This design was run with a modified .lib file in place of the original IHP SG13G2 PDK's. Gate delays, capacitances and power were changed (see the excerpt below), so these are not the results of the original IHP SG13G2. The PDK's .lef, .gds and wire RC files are unchanged.

--- src/rtl/mem_mmio_router.sv ---
// rtl/mem_mmio_router.sv - single-outstanding request router to main memory or one MMIO device window
//
// Optional feature macro: MMIO_ROUTER_ALIGN_CHECK_EN
//   defined   : requests with addr[1:0] != 0 get an immediate error response and are never forwarded
//   undefined : the full address is forwarded unchanged
//
// Ports:
//   clk, reset                         clock, synchronous active-high reset
//   req_valid/req_ready/req_addr/
//   req_wen/req_wdata                  upstream request (accepted in IDLE)
//   resp_valid/resp_error/resp_rdata   one-cycle upstream response; error/rdata held until next response
//   out_addr/out_wen/out_wdata         latched request shared by both targets
//   mem_valid/mem_ready                request handshake to memory
//   mem_resp_valid/mem_resp_rdata      memory response / write-ack
//   dev_valid/dev_ready                request handshake to the device
//   dev_resp_valid/dev_resp_rdata      device response / write-ack
module mem_mmio_router #(
  parameter int                ADDR_W   = 32,
  parameter logic [ADDR_W-1:0] DEV_BASE = 32'h1000_0000,
  parameter logic [ADDR_W-1:0] DEV_LAST = 32'h1000_0FFF,
  parameter int                TIMEOUT  = 255
) (
  input  logic              clk,
  input  logic              reset,
  input  logic              req_valid,
  output logic              req_ready,
  input  logic [ADDR_W-1:0] req_addr,
  input  logic              req_wen,
  input  logic [31:0]       req_wdata,
  output logic              resp_valid,
  output logic              resp_error,
  output logic [31:0]       resp_rdata,
  output logic [ADDR_W-1:0] out_addr,
  output logic              out_wen,
  output logic [31:0]       out_wdata,
  output logic              mem_valid,
  input  logic              mem_ready,
  input  logic              mem_resp_valid,
  input  logic [31:0]       mem_resp_rdata,
  output logic              dev_valid,
  input  logic              dev_ready,
  input  logic              dev_resp_valid,
  input  logic [31:0]       dev_resp_rdata
);

  localparam int CNT_W = $clog2(TIMEOUT + 1);

  typedef enum logic [1:0] {IDLE, ISSUE, WAIT, RESP} state_t;

  state_t           state, state_nxt;
  logic             sel_dev;
  logic [CNT_W-1:0] wd_cnt;
  logic [CNT_W-1:0] wd_inc;
  logic             wd_expired;
  logic             in_dev;
  logic             misaligned;
  logic             tgt_ready;
  logic             tgt_resp;
  logic [31:0]      tgt_rdata;

  assign in_dev = (req_addr >= DEV_BASE) && (req_addr <= DEV_LAST);

`ifdef MMIO_ROUTER_ALIGN_CHECK_EN
  assign misaligned = (req_addr[1:0] != 2'b00);
`else
  assign misaligned = 1'b0;
`endif

  // Only the selected target's handshake and response are ever looked at,
  // which is what makes stray responses from the other target harmless.
  assign tgt_ready = sel_dev ? dev_ready      : mem_ready;
  assign tgt_resp  = sel_dev ? dev_resp_valid : mem_resp_valid;
  assign tgt_rdata = sel_dev ? dev_resp_rdata : mem_resp_rdata;

  // wd_inc is the count including the current WAIT cycle; reaching TIMEOUT
  // means TIMEOUT cycles have been spent in WAIT. Saturates, never wraps.
  assign wd_inc     = (wd_cnt == CNT_W'(TIMEOUT)) ? wd_cnt : wd_cnt + 1'b1;
  assign wd_expired = (wd_inc == CNT_W'(TIMEOUT));

  always_comb begin
    state_nxt  = state;
    req_ready  = 1'b0;
    mem_valid  = 1'b0;
    dev_valid  = 1'b0;
    resp_valid = 1'b0;
    case (state)
      IDLE: begin
        req_ready = 1'b1;
        if (req_valid) state_nxt = misaligned ? RESP : ISSUE;
      end
      ISSUE: begin
        mem_valid = ~sel_dev;
        dev_valid = sel_dev;
        if (tgt_ready) state_nxt = WAIT;
      end
      WAIT: begin
        if (tgt_resp || wd_expired) state_nxt = RESP;
      end
      RESP: begin
        resp_valid = 1'b1;
        state_nxt  = IDLE;
      end
      default: state_nxt = IDLE;
    endcase
    // Reset drops every handshake in the same cycle so an in-flight
    // transaction is abandoned immediately.
    if (reset) begin
      req_ready  = 1'b0;
      mem_valid  = 1'b0;
      dev_valid  = 1'b0;
      resp_valid = 1'b0;
    end
  end

  always_ff @(posedge clk) begin
    if (reset) begin
      state      <= IDLE;
      sel_dev    <= 1'b0;
      wd_cnt     <= '0;
      out_addr   <= '0;
      out_wen    <= 1'b0;
      out_wdata  <= '0;
      resp_rdata <= '0;
      resp_error <= 1'b0;
    end else begin
      state <= state_nxt;
      case (state)
        IDLE: begin
          if (req_valid) begin
            out_addr  <= req_addr;
            out_wen   <= req_wen;
            out_wdata <= req_wdata;
            sel_dev   <= in_dev;
            if (misaligned) begin
              resp_rdata <= '0;
              resp_error <= 1'b1;
            end
          end
        end
        ISSUE: begin
          if (tgt_ready) wd_cnt <= '0;
        end
        WAIT: begin
          wd_cnt <= wd_inc;
          // A response in the expiry cycle takes priority over the timeout.
          if (tgt_resp) begin
            resp_rdata <= out_wen ? 32'd0 : tgt_rdata;
            resp_error <= 1'b0;
          end else if (wd_expired) begin
            resp_rdata <= '0;
            resp_error <= 1'b1;
          end
        end
        default: ;
      endcase
    end
  end

endmodule

--- config.mk ---
export PLATFORM = ihp-sg13g2
export DESIGN_NAME = mem_mmio_router
export DESIGN_NICKNAME = d
export VERILOG_FILES = /design/src/rtl/mem_mmio_router.sv
export SDC_FILE = /design/constraint.sdc
export NUM_CORES = 1
export LEC_CHECK = 0
export BUFFER_PORTS_ARGS = -buffer_cell sg13g2_buf_2
export CORE_MARGIN = 35
export CORE_UTILIZATION = 54
export CTS_BUF_LIST = sg13g2_buf_4 sg13g2_buf_8
export CTS_CLUSTER_SIZE = 4
export DETAILED_ROUTE_END_ITERATION = 8
export GPL_TIMING_DRIVEN = 0
export LIB_FILES = /design/modified/sg13g2_stdcell_typ_1p20V_25C.lib
export MAX_ROUTING_LAYER = Metal4
export PLACE_DENSITY = 0.89
export SKIP_CTS_REPAIR_TIMING = 1
export SLEW_MARGIN = 20
export SYNTH_ARGS = -nofsm -noshare
export SYNTH_HDL_FRONTEND = slang
export SYNTH_SLANG_ARGS = --single-unit
--- constraint.sdc ---
create_clock -name clk -period 3.1 [get_ports clk]
set_input_delay 0.31 -clock clk [delete_from_list [all_inputs] [get_ports clk]]
set_output_delay 0.31 -clock clk [all_outputs]
set_load 0.05 [all_outputs]
--- ihp-sg13g2_excerpts/config.mk ---
# Excerpt of ihp-sg13g2/config.mk
# The design's config.mk overrides what is set with ?=.
export DONT_USE_CELLS += \
sg13g2_lgcp_1 \
sg13g2_sighold \
sg13g2_slgcp_1 \
sg13g2_dfrbp_2
export MIN_ROUTING_LAYER    ?= Metal2
export MAX_ROUTING_LAYER    ?= Metal5
--- ihp-sg13g2_excerpts/tech.lef ---
# Excerpt of ihp-sg13g2/lef/sg13g2_tech.lef
LAYER Metal1
  TYPE ROUTING ;
  DIRECTION HORIZONTAL ;
  PITCH 0.42 ;
  WIDTH 0.16 ;
END Metal1
LAYER Metal2
  TYPE ROUTING ;
  DIRECTION VERTICAL ;
  PITCH 0.48 ;
  WIDTH 0.20 ;
END Metal2
LAYER Metal3
  TYPE ROUTING ;
  DIRECTION HORIZONTAL ;
  PITCH 0.42 ;
  WIDTH 0.20 ;
END Metal3
LAYER Metal4
  TYPE ROUTING ;
  DIRECTION VERTICAL ;
  PITCH 0.48 ;
  WIDTH 0.20 ;
END Metal4
LAYER Metal5
  TYPE ROUTING ;
  DIRECTION HORIZONTAL ;
  PITCH 0.42 ;
  WIDTH 0.20 ;
END Metal5
# Excerpt of ihp-sg13g2/lef/sg13g2_stdcell.lef
SITE CoreSite
  CLASS CORE ;
  SIZE 0.48 BY 3.78 ;
END CoreSite
--- ihp-sg13g2_excerpts/setRC.tcl ---
# Excerpt of ihp-sg13g2/setRC.tcl
# Resistance in kohm and capacitance in pF, per um of wire. Final timing uses extracted values instead.
set_layer_rc -layer Metal2 -resistance 2.53519E-03 -capacitance 1.69121E-04
set_layer_rc -layer Metal3 -resistance 1.54329E-03 -capacitance 1.82832E-04
set_layer_rc -layer Metal4 -resistance 6.31424E-04 -capacitance 1.66454E-04
set_layer_rc -layer Metal5 -resistance 6.84051E-04 -capacitance 8.57431E-05
set_wire_rc -signal -resistance 2.07259E-03 -capacitance 1.73072E-04
set_wire_rc -clock -resistance 2.48603E-03 -capacitance 1.44812E-04
--- ihp-sg13g2_excerpts/modified/cells.lib ---
/* Modified .lib (not the original IHP SG13G2 values) */
/* Excerpt of the modified library that the flow read. It holds, for a selection of cell families,
   the type with the most instances after synthesis of run 1. It also covers part of the worst setup
   path after layout of run 1. Delay tables are given for some arcs of that path, cut to the rows
   and columns near its slews and loads. Further tables are examples, with their first few index
   points only. Other cells, attributes and tables are omitted. */
/* /design/modified/sg13g2_stdcell_typ_1p20V_25C.lib (modified) */
library (sg13g2_stdcell_typ_1p20V_25C) {
  delay_model : table_lookup;
  capacitive_load_unit (1,pf);
  leakage_power_unit : "1pW";
  time_unit : "1ns";
  voltage_unit : "1V";
  input_threshold_pct_fall : 50;
  input_threshold_pct_rise : 50;
  nom_voltage : 1.2;
  output_threshold_pct_fall : 50;
  output_threshold_pct_rise : 50;
  slew_lower_threshold_pct_fall : 20;
  slew_lower_threshold_pct_rise : 20;
  slew_upper_threshold_pct_fall : 80;
  slew_upper_threshold_pct_rise : 80;
  power_lut_template (POWER_7x7ds1) {
    variable_1 : input_transition_time;
    variable_2 : total_output_net_capacitance;
  }
  lu_table_template (TIMING_DELAY_7x7ds1) {
    variable_1 : input_net_transition;
    variable_2 : total_output_net_capacitance;
  }
  power_lut_template (passive_POWER_7x1ds1) {
    variable_1 : input_transition_time;
  }
  cell (sg13g2_a21oi_1) {
    area : 9.072;
    cell_leakage_power : 76.6996;
    pin (Y) {
      direction : "output";
      function : "!((A1*A2)+B1)";
      timing () {
        related_pin : "A1";
        timing_sense : negative_unate;
        timing_type : combinational;
        cell_rise (TIMING_DELAY_7x7ds1) {
          index_1 ("0.0186, 0.0966");
          index_2 ("0.001, 0.0234");
          values ( \
            "0.0370591, 0.141175", \
            "0.0573918, 0.166818" \
          );
        }
      }
      internal_power () {
        related_pin : "B1";
        rise_power (POWER_7x7ds1) {
          index_1 ("0.0186, 0.0966");
          index_2 ("0.001, 0.0234");
          values ( \
            "0.00149925, 0.00179838", \
            "0.00145951, 0.00163201" \
          );
        }
      }
    }
    pin (A1) {
      direction : "input";
      capacitance : 0.00340573;
      rise_capacitance : 0.00337409;
      fall_capacitance : 0.00343737;
    }
    pin (A2) {
      direction : "input";
      capacitance : 0.00344592;
      rise_capacitance : 0.00349828;
      fall_capacitance : 0.00339357;
    }
    pin (B1) {
      direction : "input";
      capacitance : 0.00325247;
      rise_capacitance : 0.00333214;
      fall_capacitance : 0.0031728;
    }
  }
  cell (sg13g2_and3_1) {
    area : 12.7008;
    cell_leakage_power : 146.662;
    pin (X) {
      direction : "output";
      function : "(A*B*C)";
      timing () {
        related_pin : "A";
        timing_sense : positive_unate;
        timing_type : combinational;
        cell_rise (TIMING_DELAY_7x7ds1) {
          index_1 ("0.174, 0.3294");
          index_2 ("0.001, 0.0234");
          values ( \
            "0.114431, 0.175777", \
            "0.140979, 0.204154" \
          );
        }
      }
    }
    pin (A) {
      direction : "input";
      capacitance : 0.00289072;
      rise_capacitance : 0.0028826;
      fall_capacitance : 0.00289883;
    }
    pin (B) {
      direction : "input";
      capacitance : 0.00286643;
      rise_capacitance : 0.00291444;
      fall_capacitance : 0.00281841;
    }
    pin (C) {
      direction : "input";
      capacitance : 0.00287563;
      rise_capacitance : 0.00293734;
      fall_capacitance : 0.00281392;
    }
  }
  cell (sg13g2_buf_1) {
    area : 7.2576;
    cell_leakage_power : 113.627;
    pin (X) {
      direction : "output";
      function : "A";
    }
    pin (A) {
      direction : "input";
      capacitance : 0.002535;
      rise_capacitance : 0.00256786;
      fall_capacitance : 0.00250214;
    }
  }
  cell (sg13g2_buf_2) {
    area : 9.072;
    pin (X) {
      direction : "output";
      function : "A";
      timing () {
        related_pin : "A";
        timing_sense : positive_unate;
        timing_type : combinational;
        cell_rise (TIMING_DELAY_7x7ds1) {
          index_1 ("0.0186, 0.0966");
          index_2 ("0.001, 0.0468, 0.078");
          values ( \
            "0.0605538, 0.136298, 0.183564", \
            "0.100989, 0.177901, 0.225115" \
          );
        }
      }
    }
    pin (A) {
      direction : "input";
      capacitance : 0.00293357;
      rise_capacitance : 0.00298256;
      fall_capacitance : 0.00288458;
    }
  }
  cell (sg13g2_buf_8) {
    area : 23.5872;
    pin (X) {
      direction : "output";
      function : "A";
      timing () {
        related_pin : "A";
        timing_sense : positive_unate;
        timing_type : combinational;
        cell_rise (TIMING_DELAY_7x7ds1) {
          index_1 ("0.0186, 0.0966");
          index_2 ("0.001, 0.1872, 0.312");
          values ( \
            "0.06034, 0.139008, 0.186384", \
            "0.101173, 0.181111, 0.228326" \
          );
        }
      }
    }
    pin (A) {
      direction : "input";
      capacitance : 0.00959367;
      rise_capacitance : 0.00975391;
      fall_capacitance : 0.00943345;
    }
  }
  cell (sg13g2_dfrbpq_1) {
    area : 48.9888;
    cell_leakage_power : 454.359;
    pin (Q) {
      direction : "output";
      function : "IQ";
      timing () {
        related_pin : "CLK";
        timing_sense : non_unate;
        timing_type : rising_edge;
        cell_rise (TIMING_DELAY_7x7ds1) {
          index_1 ("0.0186, 0.0966, 0.174");
          index_2 ("0.001, 0.0234");
          values ( \
            "0.151623, 0.214909", \
            "0.188067, 0.251911", \
            "0.212965, 0.276693" \
          );
        }
      }
    }
    pin (CLK) {
      direction : "input";
      capacitance : 0.00232653;
      rise_capacitance : 0.00249425;
      fall_capacitance : 0.00213085;
      internal_power () {
        rise_power (passive_POWER_7x1ds1) {
          index_1 ("0.0186, 0.0966");
          values ( \
            "0.00596527, 0.00575667" \
          );
        }
      }
    }
    pin (D) {
      direction : "input";
      capacitance : 0.00119248;
      rise_capacitance : 0.00118401;
      fall_capacitance : 0.00120096;
    }
    pin (RESET_B) {
      direction : "input";
      capacitance : 0.00427279;
      rise_capacitance : 0.00428114;
      fall_capacitance : 0.00426584;
    }
    ff (IQ,IQN) {
      clear : "RESET_B'";
      clocked_on : "CLK";
      next_state : "D";
    }
  }
  cell (sg13g2_inv_1) {
    area : 5.4432;
    cell_leakage_power : 66.7834;
    pin (Y) {
      direction : "output";
      function : "!(A)";
      timing () {
        related_pin : "A";
        timing_sense : negative_unate;
        timing_type : combinational;
        cell_rise (TIMING_DELAY_7x7ds1) {
          index_1 ("0.0186, 0.0966, 0.174");
          index_2 ("0.001, 0.0234, 0.039");
          values ( \
            "0.0148066, 0.0611258, 0.0922586", \
            "0.02868, 0.0917129, 0.124086", \
            "0.0356107, 0.115942, 0.152091" \
          );
        }
      }
    }
    pin (A) {
      direction : "input";
      capacitance : 0.00260938;
      rise_capacitance : 0.00265647;
      fall_capacitance : 0.0025623;
    }
  }
  cell (sg13g2_mux2_1) {
    area : 18.144;
    cell_leakage_power : 258.656;
    pin (X) {
      direction : "output";
      function : "(!S*A0)+(S*A1)";
      timing () {
        related_pin : "A0";
        timing_sense : positive_unate;
        timing_type : combinational;
        cell_rise (TIMING_DELAY_7x7ds1) {
          index_1 ("0.0186, 0.0966");
          index_2 ("0.001, 0.0234");
          values ( \
            "0.0793178, 0.150218", \
            "0.114972, 0.186207" \
          );
        }
      }
    }
    pin (A0) {
      direction : "input";
      capacitance : 0.00311422;
      rise_capacitance : 0.00316177;
      fall_capacitance : 0.00306665;
    }
    pin (A1) {
      direction : "input";
      capacitance : 0.00323076;
      rise_capacitance : 0.00327813;
      fall_capacitance : 0.0031834;
    }
    pin (S) {
      direction : "input";
      capacitance : 0.00565635;
      rise_capacitance : 0.00570818;
      fall_capacitance : 0.00560451;
    }
  }
  cell (sg13g2_nand2_1) {
    area : 7.2576;
    cell_leakage_power : 60.1217;
    pin (Y) {
      direction : "output";
      function : "!(A*B)";
      timing () {
        related_pin : "A";
        timing_sense : negative_unate;
        timing_type : combinational;
        cell_rise (TIMING_DELAY_7x7ds1) {
          index_1 ("0.0186, 0.0966");
          index_2 ("0.001, 0.0234, 0.039");
          values ( \
            "0.0236267, 0.0903347, 0.1353", \
            "0.0454538, 0.134694, 0.181263" \
          );
        }
      }
      internal_power () {
        related_pin : "B";
        rise_power (POWER_7x7ds1) {
          index_1 ("0.0186, 0.0966, 0.174");
          index_2 ("0.001, 0.0234, 0.039");
          values ( \
            "0.00172634, 0.00185691, 0.00183506", \
            "0.00159133, 0.00173643, 0.00174103", \
            "0.00169429, 0.00168186, 0.0017147" \
          );
        }
      }
    }
    pin (A) {
      direction : "input";
      capacitance : 0.00317452;
      rise_capacitance : 0.0032204;
      fall_capacitance : 0.00312864;
    }
    pin (B) {
      direction : "input";
      capacitance : 0.00327593;
      rise_capacitance : 0.00340563;
      fall_capacitance : 0.00314622;
    }
  }
  cell (sg13g2_nor2_1) {
    area : 7.2576;
    cell_leakage_power : 67.168;
    pin (Y) {
      direction : "output";
      function : "!(A+B)";
      timing () {
        related_pin : "A";
        timing_sense : negative_unate;
        timing_type : combinational;
        cell_rise (TIMING_DELAY_7x7ds1) {
          index_1 ("0.0186, 0.0966, 0.174");
          index_2 ("0.001, 0.0234");
          values ( \
            "0.0318804, 0.131417", \
            "0.0498641, 0.15507", \
            "0.0596357, 0.175709" \
          );
        }
      }
    }
    pin (A) {
      direction : "input";
      capacitance : 0.00246295;
      rise_capacitance : 0.00243987;
      fall_capacitance : 0.00248604;
    }
    pin (B) {
      direction : "input";
      capacitance : 0.00236444;
      rise_capacitance : 0.00242414;
      fall_capacitance : 0.00230473;
    }
  }
  cell (sg13g2_o21ai_1) {
    area : 9.072;
    cell_leakage_power : 103.845;
    pin (Y) {
      direction : "output";
      function : "!((A1+A2)*B1)";
      timing () {
        related_pin : "A1";
        timing_sense : negative_unate;
        timing_type : combinational;
        cell_rise (TIMING_DELAY_7x7ds1) {
          index_1 ("0.0186, 0.0966");
          index_2 ("0.001, 0.0234, 0.039");
          values ( \
            "0.0447838, 0.14983, 0.221759", \
            "0.0638834, 0.171541, 0.24366" \
          );
        }
      }
    }
    pin (A1) {
      direction : "input";
      capacitance : 0.00323669;
      rise_capacitance : 0.00332561;
      fall_capacitance : 0.00314776;
    }
    pin (A2) {
      direction : "input";
      capacitance : 0.00320698;
      rise_capacitance : 0.00338644;
      fall_capacitance : 0.00302751;
    }
    pin (B1) {
      direction : "input";
      capacitance : 0.00308124;
      rise_capacitance : 0.00316764;
      fall_capacitance : 0.00299485;
    }
  }
  cell (sg13g2_or4_1) {
    area : 14.5152;
    cell_leakage_power : 109.216;
    pin (X) {
      direction : "output";
      function : "(A+B+C+D)";
      timing () {
        related_pin : "A";
        timing_sense : positive_unate;
        timing_type : combinational;
        cell_rise (TIMING_DELAY_7x7ds1) {
          index_1 ("0.0186, 0.0966, 0.174");
          index_2 ("0.001, 0.0234, 0.039");
          values ( \
            "0.082411, 0.167373, 0.221279", \
            "0.134969, 0.219744, 0.273668", \
            "0.171287, 0.257569, 0.311296" \
          );
        }
      }
    }
    pin (A) {
      direction : "input";
      capacitance : 0.002769;
      rise_capacitance : 0.00278309;
      fall_capacitance : 0.00275491;
    }
    pin (B) {
      direction : "input";
      capacitance : 0.00267195;
      rise_capacitance : 0.00270951;
      fall_capacitance : 0.0026344;
    }
    pin (C) {
      direction : "input";
      capacitance : 0.0026369;
      rise_capacitance : 0.00269145;
      fall_capacitance : 0.00258236;
    }
    pin (D) {
      direction : "input";
      capacitance : 0.00254905;
      rise_capacitance : 0.00266063;
      fall_capacitance : 0.00243747;
    }
  }
  cell (sg13g2_tiehi) {
    area : 7.2576;
    cell_leakage_power : 85.3572;
    pin (L_HI) {
      direction : "output";
      function : "1";
    }
  }
}
Results with the modified .lib:
**Word level (Yosys, flattened, before mapping)**

Cells that the tools add are included.

- Register bits after elaboration: 109
- Bits in latches: 0
- Memory bits (writable): 0
- Bits in read-only memories: 0
- Input bits: 136
- Output and inout bits: 102
- Word-level logic and storage cells: 52
- Memories kept: 0

- $add $sub $neg: 1
- $mul: 0
- Divide/modulo/power cells: 0
- Magnitude comparators: 2
- Equal/unequal tests: 8
- Shift-type cells: 0
- Mux-type cells: 23
- Bitwise operators: 1
- Reductions and logical operators: 9

Operator list:

| kind | count |
|---|---|
| $mux 32 | 4 |
| $ge 32x29->1 const B | 1 |
| $le 32x29->1 const B | 1 |
| $eq 8x8->1 const B | 2 |
| $mux 8 | 2 |
| $pmux 8 s2 | 1 |
| $mux 1 | 12 |
| $add 8x1->8 const B | 1 |
| $pmux 2 s4 | 1 |
| $mux 2 | 3 |
| $ne 2x2->1 const B | 3 |
| $reduce_and 2->1 | 3 |
| $eq 2x2->1 const B | 2 |
| $reduce_bool 2->1 | 2 |
| $reduce_and 3->1 | 1 |
| $eq 2x1->1 const B | 1 |
| $logic_not 2->1 | 1 |
| $logic_and 1x1->1 | 1 |
| $logic_or 1x1->1 | 1 |
| $not 1->1 | 1 |

**Logic depth before layout (Yosys ltp)**

Gate-level depths: netlist of run 1.

- Depth in word-level cells: 6
- Mapped depth: 7
- Gate-level depth less buffers: 4

**Least setup slack after synthesis of run 1**

No wires, ideal clock.

- Path kind: register -> output
- From: reg sel_dev
- To: out mem_valid
- Arrival time: 1056 ps
- Data required time: 2790 ps
- Setup slack: 1734 ps
- Cell stages (with the launch flop): 5
- Buffers on the path: 3
- Cells stage by stage: dfrbpq_1 buf_8 buf_2 buf_1 nor4_1

- Word-level cells in the longest chain between the ends: 3

RTL lines:

| what | line | RTL |
|---|---|---|
| start: declaration | 51 | `logic sel_dev;` |
| start signal: assignment | 133 | `sel_dev <= in_dev;` |
| $not 1->1 | 92 | `mem_valid = ~sel_dev;` |
| $mux 1 | 86 | `case (state)` |
| $mux 1 | 107 | `if (reset) begin` |
| end: declaration | 36 | `output logic mem_valid,` |

No other way between the ends.

**Worst setup path after layout of run 1**

- From: reg sel_dev
- To: out dev_valid

- Word-level cells in the longest chain between the ends: 2

RTL lines:

| what | line | RTL |
|---|---|---|
| $mux 1 | 86 |  |
| $mux 1 | 107 |  |
| end: declaration | 40 | `output logic dev_valid,` |

No other way between the ends.

**The excerpt's cells in the synthesized netlist of run 1**

Cells by type:

| cell type | count | area of all instances (µm²) |
|---|---|---|
| nand2_1 | 133 | 965.3 |
| dfrbpq_1 | 109 | 5339.8 |
| a21oi_1 | 105 | 952.6 |
| nor2_1 | 44 | 319.3 |
| buf_1 | 18 | 130.6 |
| buf_2 | 15 | 136.1 |
| inv_1 | 5 | 27.2 |
| buf_8 | 4 | 94.3 |
| and3_1 | 4 | 50.8 |
| o21ai_1 | 3 | 27.2 |
| mux2_1 | 2 | 36.3 |
| or4_1 | 1 | 14.5 |
| tiehi | 1 | 7.3 |
| types not in the excerpt (13) | 111 | 1213.8 |
| all cells | 555 | 9315.1 |

**Cell delays on the worst setup path of the routed design of run 1**

Loads are pin plus wire capacitance. Wire resistance can move a delay away from a plain table lookup.

- Path kind: register -> output
- Launch clock arrival: 0.3800 ns

Arcs:

| cell type | arc | edge in and out | wire delay to the input (ns) | input slew (ns) | fanout | load capacitance (pF) | arc delay (ns) |
|---|---|---|---|---|---|---|---|
| dfrbpq_1 | CLK to Q | rise to rise | 0.0000 | 0.0396 | 1 | 0.0102 | 0.1876 |
| buf_8 | A to X | rise to rise | 0.0001 | 0.0494 | 6 | 0.0416 | 0.0933 |
| buf_2 | A to X | rise to rise | 0.0009 | 0.0367 | 3 | 0.0150 | 0.0931 |
| buf_1 | A to X | rise to rise | 0.0000 | 0.0446 | 8 | 0.0376 | 0.1792 |
| buf_1 | A to X | rise to rise | 0.0001 | 0.1712 | 3 | 0.0262 | 0.1920 |
| buf_1 | A to X | rise to rise | 0.0002 | 0.1228 | 8 | 0.0463 | 0.2370 |
| and3_1 | A to X | rise to rise | 0.0005 | 0.2090 | 1 | 0.0040 | 0.1287 |
| buf_2 | A to X | rise to rise | 0.0000 | 0.0320 | 1 | 0.0623 | 0.1655 |

- Arrival time: 1.6606 ns
- Data required time: 2.7900 ns
- Setup slack: 1.1294 ns

Results with the modified .lib:
==> impl_results.rst, run 1 <==
.. list-table::
   :header-rows: 1

   * - Metric
     - Value
   * - Hold_ws
     - 87.3 ps
   * - Pin count of the biggest net entering global routing
     - 17
   * - Fraction of layout instances using a drive strength above 1
     - 0.293
   * - Cells traversed along the worst timing path
     - buf_8 > buf_2 > buf_1 > buf_1 > buf_1 > and3_1 > buf_2
   * - Total standard cell area after synthesis
     - 9320 sq um
   * - Peak per-stage delay on the critical path
     - 240 ps
   * - Tap cells
     - 0
   * - Chip Height
     - 201 microns
   * - Biggest area contributors in the synthesized netlist
     - sg13g2_dfrbpq_1 (57%), sg13g2_nand2_1 (10%), sg13g2_a21oi_1 (10%), sg13g2_a21o_1 (4.6%), sg13g2_nor2b_1 (3.6%)
   * - Slowest-stage cell, CP
     - sg13g2_buf_1
   * - Die width
     - 201 microns
   * - Worst VDD drop
     - 2.38 mV
   * - Final clock skew
     - 4.82 ps
   * - H-tree Lvls
     - 4
   * - Nature of the critical path endpoint
     - output port
   * - Worst-path clk slew
     - 40 ps
   * - Number of buffers added on ports
     - 236
   * - Count of max-cap constraint violations
     - 0
   * - Site Rows
     - 34
   * - CTS sink count
     - 109
   * - Portion of the clock cycle consumed by the worst path in the final layout
     - 0.636
   * - Leakage component of the power
     - 388 nW
   * - Via/cell ratio
     - 5.32
   * - Remaining max-slew budget at the tightest pin
     - 0.909
   * - Commonest register cell after synthesis
     - sg13g2_dfrbpq_1
   * - Pin slew with the least headroom to its limit
     - 227 ps
   * - Power density over the cells
     - 155 nW/um^2
   * - Wire length of the first global-routing pass
     - 39.9 mm
   * - Fraction of the yosys area taken by sequential cells
     - 0.573
   * - Final-layout fill cell count
     - 752
   * - Required time worst endpoint
     - 2790 ps
   * - Total of endpoints with negative setup slack in the final report
     - 0
   * - HP Class
     - primary input to flop
   * - Hold path depth
     - 3
   * - Initial cell density of the core
     - 0.553
   * - Length in cells of the worst reg-to-reg path
     - 8
   * - Number of buffers inserted during clock tree synthesis
     - 17
   * - Synth top area share
     - 0.573
   * - Antenna cells
     - 0
   * - Most frequent cell on the critical path
     - sg13g2_buf_1
   * - # nets final
     - 1090
   * - Outcome
     - finished, violations left
   * - Area Growth Syn to Fin
     - 38.6%
   * - Crit Path Max Fanout
     - 8
   * - Vias in the first global route
     - 5189
   * - HPWL reported at the end of detailed placement
     - 24.7 mm
   * - Number of DRC markers after the initial detailed-route iteration
     - 333
   * - Minimum clock period after layout
     - 1970 ps
   * - Clk root buf
     - sg13g2_buf_4
   * - Initial antenna violation count
     - 0
   * - Number of synthesis warnings
     - 1
   * - Violated checks
     - fanout limit
   * - Highest achievable clock rate
     - 507 MHz
   * - Gr ovfl total
     - 0
   * - Library cell with the largest summed area after synthesis
     - sg13g2_dfrbpq_1
   * - Count of pins over their slew limit
     - 0
   * - Number of max-fanout violations in the final report
     - 1
   * - Class of the most critical setup path
     - flop to output port
   * - Sum of Metal4 wire segment lengths after detailed routing
     - 1.05 mm
   * - Setup TNS
     - 0 ps
   * - Final routed wirelength across all metal layers
     - 28.5 mm
   * - Metal3 WL
     - 12.9 mm
   * - Leading post-synthesis cells by instance count
     - sg13g2_nand2_1 (133), sg13g2_dfrbpq_1 (109), sg13g2_a21oi_1 (105)
   * - Routed WL per cell
     - 29.8 microns
   * - Insertion delay to the later sink of the worst-skew pair
     - 380 ps
   * - Setup repair after global routing missed its margin
     - no
   * - Count of nets left with antenna violations after detail routing
     - 0
   * - Crit path arrival time
     - 1660 ps
   * - Buffer depth of the longest clock path
     - 2
   * - Die footprint
     - 40500 sq um
   * - Routed length on Metal2
     - 14.5 mm
   * - Synth Instances
     - 555
   * - Placeable core region
     - 16800 sq um
   * - First-pass detailed-route iteration total
     - 5
   * - Most frequent cell after synthesis
     - sg13g2_nand2_1
   * - Synth unique cells
     - 26
   * - Via count
     - 5082
   * - DRC Markers
     - 0
   * - I/O pin cnt
     - 238
   * - Hold violation total from the final report
     - 0
   * - Number of register bits inferred by synthesis
     - 109
   * - Gr usage total
     - 0.127
   * - Final weighted congestion of routability-driven global placement
     - 0.783
   * - CP startpoint kind
     - flop
   * - Mean area per synthesized cell
     - 16.8 sq um
   * - Clock tree from TritonCTS
     - built
## placed cells by master (no fill, tap or decap)
master,instances
sg13g2_nand4_1,5
sg13g2_buf_1,54
sg13g2_dfrbpq_1,109
sg13g2_a221oi_1,1
sg13g2_nor2_1,44
sg13g2_buf_4,7
sg13g2_nor3_1,8
sg13g2_tiehi,109
sg13g2_and3_1,4
sg13g2_mux2_1,2
sg13g2_a21oi_2,1
sg13g2_nand3_1,5
sg13g2_or4_1,1
sg13g2_buf_2,251
sg13g2_nand2b_1,3
sg13g2_nor2_2,1
sg13g2_a21oi_1,105
sg13g2_and4_1,3
sg13g2_a21o_1,34
sg13g2_nor2b_1,37
sg13g2_a22oi_1,2
sg13g2_o21ai_1,3
sg13g2_buf_8,20
sg13g2_inv_1,8
sg13g2_nor4_1,5
sg13g2_nand2_1,133
## final timing paths
kind	endpoint	from	slack [ps]
worst max-delay path	dev_valid	sel_dev	1130
worst min-delay path	out_wdata[1]	req_wdata[1]	90
worst max register to register	out_addr[3]	state[0]	1580
worst min register to register	resp_error	resp_error	270
## power by group
part           total [W]  switching (W)  internal, W
combinational   0.000361       0.000269    0.0000927
sequential       0.00109      0.0000236      0.00107
clock           0.000551       0.000310     0.000241
total            0.00201       0.000602      0.00140
## cells by family after synthesis
group	after synthesis	share of synthesized area
buffers and inverters	48	0.0510
and+or+nand+nor	249	0.214
other	1	0.000779
muxes	2	0.00390
DFF	109	0.573
AOI/OAI and AO/OA	146	0.157
## area by class of cell
type	count	area, sq um	area share
tie	109	791	0.0613
clock inverter	3	16.3	0.00126
multi-input combinational	397	3490	0.271
clock buffer	17	392	0.0304
sequential	109	5340	0.414
buffer	43	448	0.0347
timing repair buffer	272	2400	0.186
inverter	5	27.2	0.00211
## sequential cells by signal (all words and copies together), names as in the netlist
signal / cells
out_wdata: 32
sel_dev: 1
resp_rdata: 32
out_addr: 32
resp_error: 1
wd_cnt: 8
out_wen: 1
state: 2
## critical path, delay by kind of cell (launching register included)
| family | cells | cell delay, ps |
|---|---|---|
| buffers and inverters | 6 | 960 |
| DFF | 1 | 190 |
| and+or+nand+nor | 1 | 130 |
## stage by stage
| step | power (W) | worst slack [ps] | std cells | instance area (sq um) | utilization |
|---|---|---|---|---|---|
| final | 0.00201 | 1130 | 955 | 12900 | 0.767 |
| after global routing | 0.00210 | 1010 | 955 | 12900 | 0.767 |
| after CTS | 0.00202 | 1100 | 954 | 12900 | 0.766 |
| after detailed placement | 0.00146 | 1480 | 934 | 12500 | 0.742 |
| after global placement | 0.00144 | 1810 | 899 | 12200 | 0.727 |
| after floorplan | 0.00132 | 1730 | 663 | 10100 | - |
## layer usage
metal,share of wire,track usage,up-vias
Metal1,-,-,2625
Metal2,0.51,0.225,2324
Metal3,0.45,0.145,133
Metal4,0.037,0.00516,0
Metal5,0,-,-
(Power assumes the default switching activity.)
==> inputs of run 2 (changes only) <==
--- a/config.mk
+++ b/config.mk
@@ -7,14 +7,14 @@
 export LEC_CHECK = 0
 export BUFFER_PORTS_ARGS = -buffer_cell sg13g2_buf_2
 export CORE_MARGIN = 35
-export CORE_UTILIZATION = 54
+export CORE_UTILIZATION = 50
 export CTS_BUF_LIST = sg13g2_buf_4 sg13g2_buf_8
 export CTS_CLUSTER_SIZE = 4
 export DETAILED_ROUTE_END_ITERATION = 8
 export GPL_TIMING_DRIVEN = 0
 export LIB_FILES = /design/modified/sg13g2_stdcell_typ_1p20V_25C.lib
 export MAX_ROUTING_LAYER = Metal4
-export PLACE_DENSITY = 0.89
+export PLACE_DENSITY = 0.83
 export SKIP_CTS_REPAIR_TIMING = 1
 export SLEW_MARGIN = 20
 export SYNTH_ARGS = -nofsm -noshare
==> constraint.sdc (replaced) <==
create_clock -name clk -period 1.9 [get_ports clk]
set_input_delay 0.19 -clock clk [delete_from_list [all_inputs] [get_ports clk]]
set_output_delay 0.19 -clock clk [all_outputs]
set_load 0.05 [all_outputs]
Results with the modified .lib:
==> run 2 against run 1 <==
Effect of this change: the flow still finishes with violations (fanout limit); flip-flop and latch count stayed put; combinational power increased by 83%; total power up 67%; die area rose by 5.2%; via count rose by 9.6%; critical endpoint is now mem_valid; largest power group unchanged.
==> impl_results.rst, run 2 (synthesis gave the netlist of run 1 again) <==
.. list-table::
   :header-rows: 1

   * - Metric
     - Value
   * - Leakage component of the power
     - 432 nW (was 388 nW)
   * - Fraction of layout instances using a drive strength above 1
     - 0.275 (was 0.293)
   * - Hold violation total from the final report
     - 0 (unchanged)
   * - Clk root buf
     - sg13g2_buf_4 (unchanged)
   * - Gr usage total
     - 0.120 (was 0.127)
   * - Crit Path Max Fanout
     - 8 (unchanged)
   * - Commonest cells after routing, fill and taps aside
     - sg13g2_buf_2 (252), sg13g2_nand2_1 (133), sg13g2_dfrbpq_1 (109), sg13g2_tiehi (109), sg13g2_a21oi_1 (105) (was sg13g2_buf_2 (251), sg13g2_nand2_1 (133), sg13g2_dfrbpq_1 (109), sg13g2_tiehi (109), sg13g2_a21oi_1 (105))
   * - I/O pin cnt
     - 238 (unchanged)
   * - Count of pins over their slew limit
     - 0 (unchanged)
   * - Count of max-cap constraint violations
     - 0 (unchanged)
   * - Setup TNS
     - 0 ps (unchanged)
   * - CTS sink count
     - 109 (unchanged)
   * - Die width
     - 206 microns (was 201 microns)
   * - Remaining max-slew budget at the tightest pin
     - 0.909 (about the same)
   * - Insertion delay to the later sink of the worst-skew pair
     - 380 ps (about the same)
   * - # nets final
     - 1157 (was 1090)
   * - Placeable core region
     - 18000 sq um (was 16800 sq um)
   * - Nature of the critical path endpoint
     - output port (unchanged)
   * - Total power
     - 0.00336 W (was 0.00201 W)
   * - Minimum clock period after layout
     - 1720 ps
   * - Buffer depth of the longest clock path
     - 2 (unchanged)
   * - DRC Markers
     - 0 (unchanged)
   * - Clock tree from TritonCTS
     - built (unchanged)
   * - H-tree Lvls
     - 4 (unchanged)
   * - Violated checks
     - fanout limit (unchanged)
   * - Part of the power in registers
     - 0.533 (was 0.545)
   * - Clock network power share
     - 0.270 (was 0.275)
   * - Worst VDD drop
     - 4.78 mV (was 2.38 mV)
   * - Post-Route Utilization
     - 0.777 (was 0.767)
   * - Site Rows
     - 35 (was 34)
   * - Placed insts
     - 935 (was 934)
   * - Proportion of power drawn by combinational gates
     - 0.197 (was 0.180)
   * - First-pass detailed-route iteration total
     - 4 (was 5)
   * - Highest achievable clock rate
     - 583 MHz
   * - Count of nets left with antenna violations after detail routing
     - 0 (unchanged)
   * - Wire length of the first global-routing pass
     - 40.3 mm (was 39.9 mm)
   * - Vias in the first global route
     - 5277 (was 5189)
   * - Gr ovfl total
     - 0 (unchanged)
   * - HP Class
     - primary input to flop (unchanged)
   * - Number of buffers inserted during clock tree synthesis
     - 17 (unchanged)
   * - Number of buffers added on ports
     - 236 (unchanged)
   * - Initial cell density of the core
     - 0.516 (was 0.553)
   * - Final instance count without filler cells
     - 1022 (was 955)
   * - Final weighted congestion of routability-driven global placement
     - 0.795 (was 0.783)
   * - Number of max-fanout violations in the final report
     - 1 (unchanged)
   * - Outcome
     - finished, violations left (unchanged)
   * - Final clock skew
     - 4.32 ps (was 4.82 ps)
   * - Routed WL per cell
     - 30.9 microns (was 29.8 microns)
   * - Crit path arrival time
     - 1530 ps (was 1660 ps)
   * - Power density over the cells
     - 240 nW/um^2 (was 155 nW/um^2)
   * - CP startpoint kind
     - flop (unchanged)
   * - Pin count of the biggest net entering global routing
     - 17 (unchanged)
   * - Initial antenna violation count
     - 0 (unchanged)
   * - Area Growth Syn to Fin
     - 50.4% (was 38.6%)
   * - Switching Share
     - 0.304 (was 0.300)
   * - Die footprint
     - 42600 sq um (was 40500 sq um)
   * - Required time worst endpoint
     - 1710 ps (was 2790 ps)
   * - Tap cells
     - 0 (unchanged)
   * - Setup repair after global routing missed its margin
     - no (unchanged)
   * - HPWL reported at the end of detailed placement
     - 24.6 mm (was 24.7 mm)
   * - Sequential cell area in the final layout
     - 5340 sq um (unchanged)
   * - Portion of the clock cycle consumed by the worst path in the final layout
     - 0.903
   * - R2R Setup Slk
     - 390 ps (was 1580 ps)
   * - Leading cell type in the layout, fill and taps excluded
     - sg13g2_buf_2 (unchanged)
   * - Via count
     - 5570 (was 5082)
   * - Pin slew with the least headroom to its limit
     - 227 ps (about the same)
   * - Via/cell ratio
     - 5.45 (was 5.32)
   * - Final routed wirelength across all metal layers
     - 31.6 mm (was 28.5 mm)
   * - Class of the most critical setup path
     - flop to output port (unchanged)
   * - Multi-input combinational cell area
     - 3490 sq um (unchanged)
   * - Pint
     - 0.00234 W (was 0.00140 W)
   * - Total of endpoints with negative setup slack in the final report
     - 0 (unchanged)
   * - Antenna cells
     - 0 (unchanged)
   * - Worst-path clk slew
     - 40 ps (about the same)
   * - Net load switching power
     - 0.00102 W (was 0.000602 W)
   * - Final-layout fill cell count
     - 726 (was 752)
   * - Chip Height
     - 206 microns (was 201 microns)
   * - Number of DRC markers after the initial detailed-route iteration
     - 384 (was 333)
   * - Largest registers
     - out_addr x32, out_wdata x32, resp_rdata x32 (unchanged)
[run 2: cell count changes in the layout (fill, tap and decap cells not counted), sizes merged]
cell / delta
dlygate4sd3: +67
[run 2: per-stage QoR]
stage          setup slack (ps)  hold slack [ps]  area [sq um]
5_1_grt                    73.3             2.84         14000
3_3_place_gp                742              269         12200
4_1_cts                    99.3            -49.6         12900
2_1_floorplan               654              273         10100
6_report                    183             32.5         14000
3_5_place_dp                427              270         12500
[run 2: metal layers]
layer   routed length [microns]  track usage
Metal4                     1690      0.00134
Metal2                    16000        0.208
Metal5                        0            -
Metal3                    13800        0.143
[run 2: path summary, 6_finish.rpt]
path,start,endpoint,cells past startpoint
setup / recovery,sel_dev,mem_valid,7
hold / removal,dev_resp_rdata[15],resp_rdata[15],4
hold reg to reg,resp_error,resp_error,2
setup reg to reg,state[0],out_wdata[25],8
[run 2: area by class of cell]
class | count | area share
multi-input combinational | 397 | 0.249
clock inverter | 3 | 0.00117
buffer | 43 | 0.0320
clock buffer | 17 | 0.0280
timing repair buffer | 339 | 0.250
sequential | 109 | 0.381
inverter | 5 | 0.00194
tie | 109 | 0.0565
[run 2: power by group through the flow]
stage	registers, W	logic, W	clock network [W]
floorplan	0.00196	0.000192	0
CTS	0.00178	0.000585	0.000916
detailed placement	0.00180	0.000583	0
finish	0.00179	0.000662	0.000907
global placement	0.00180	0.000549	0
global route	0.00179	0.000714	0.00101
[run 2: critical path, cell delays in order, from the launching register on]
cell,delay [ps]
sg13g2_dfrbpq_1,180
sg13g2_buf_8,100
sg13g2_buf_2,100
sg13g2_buf_1,150
sg13g2_buf_1,130
sg13g2_buf_2,150
sg13g2_nor4_1,140
sg13g2_buf_2,210
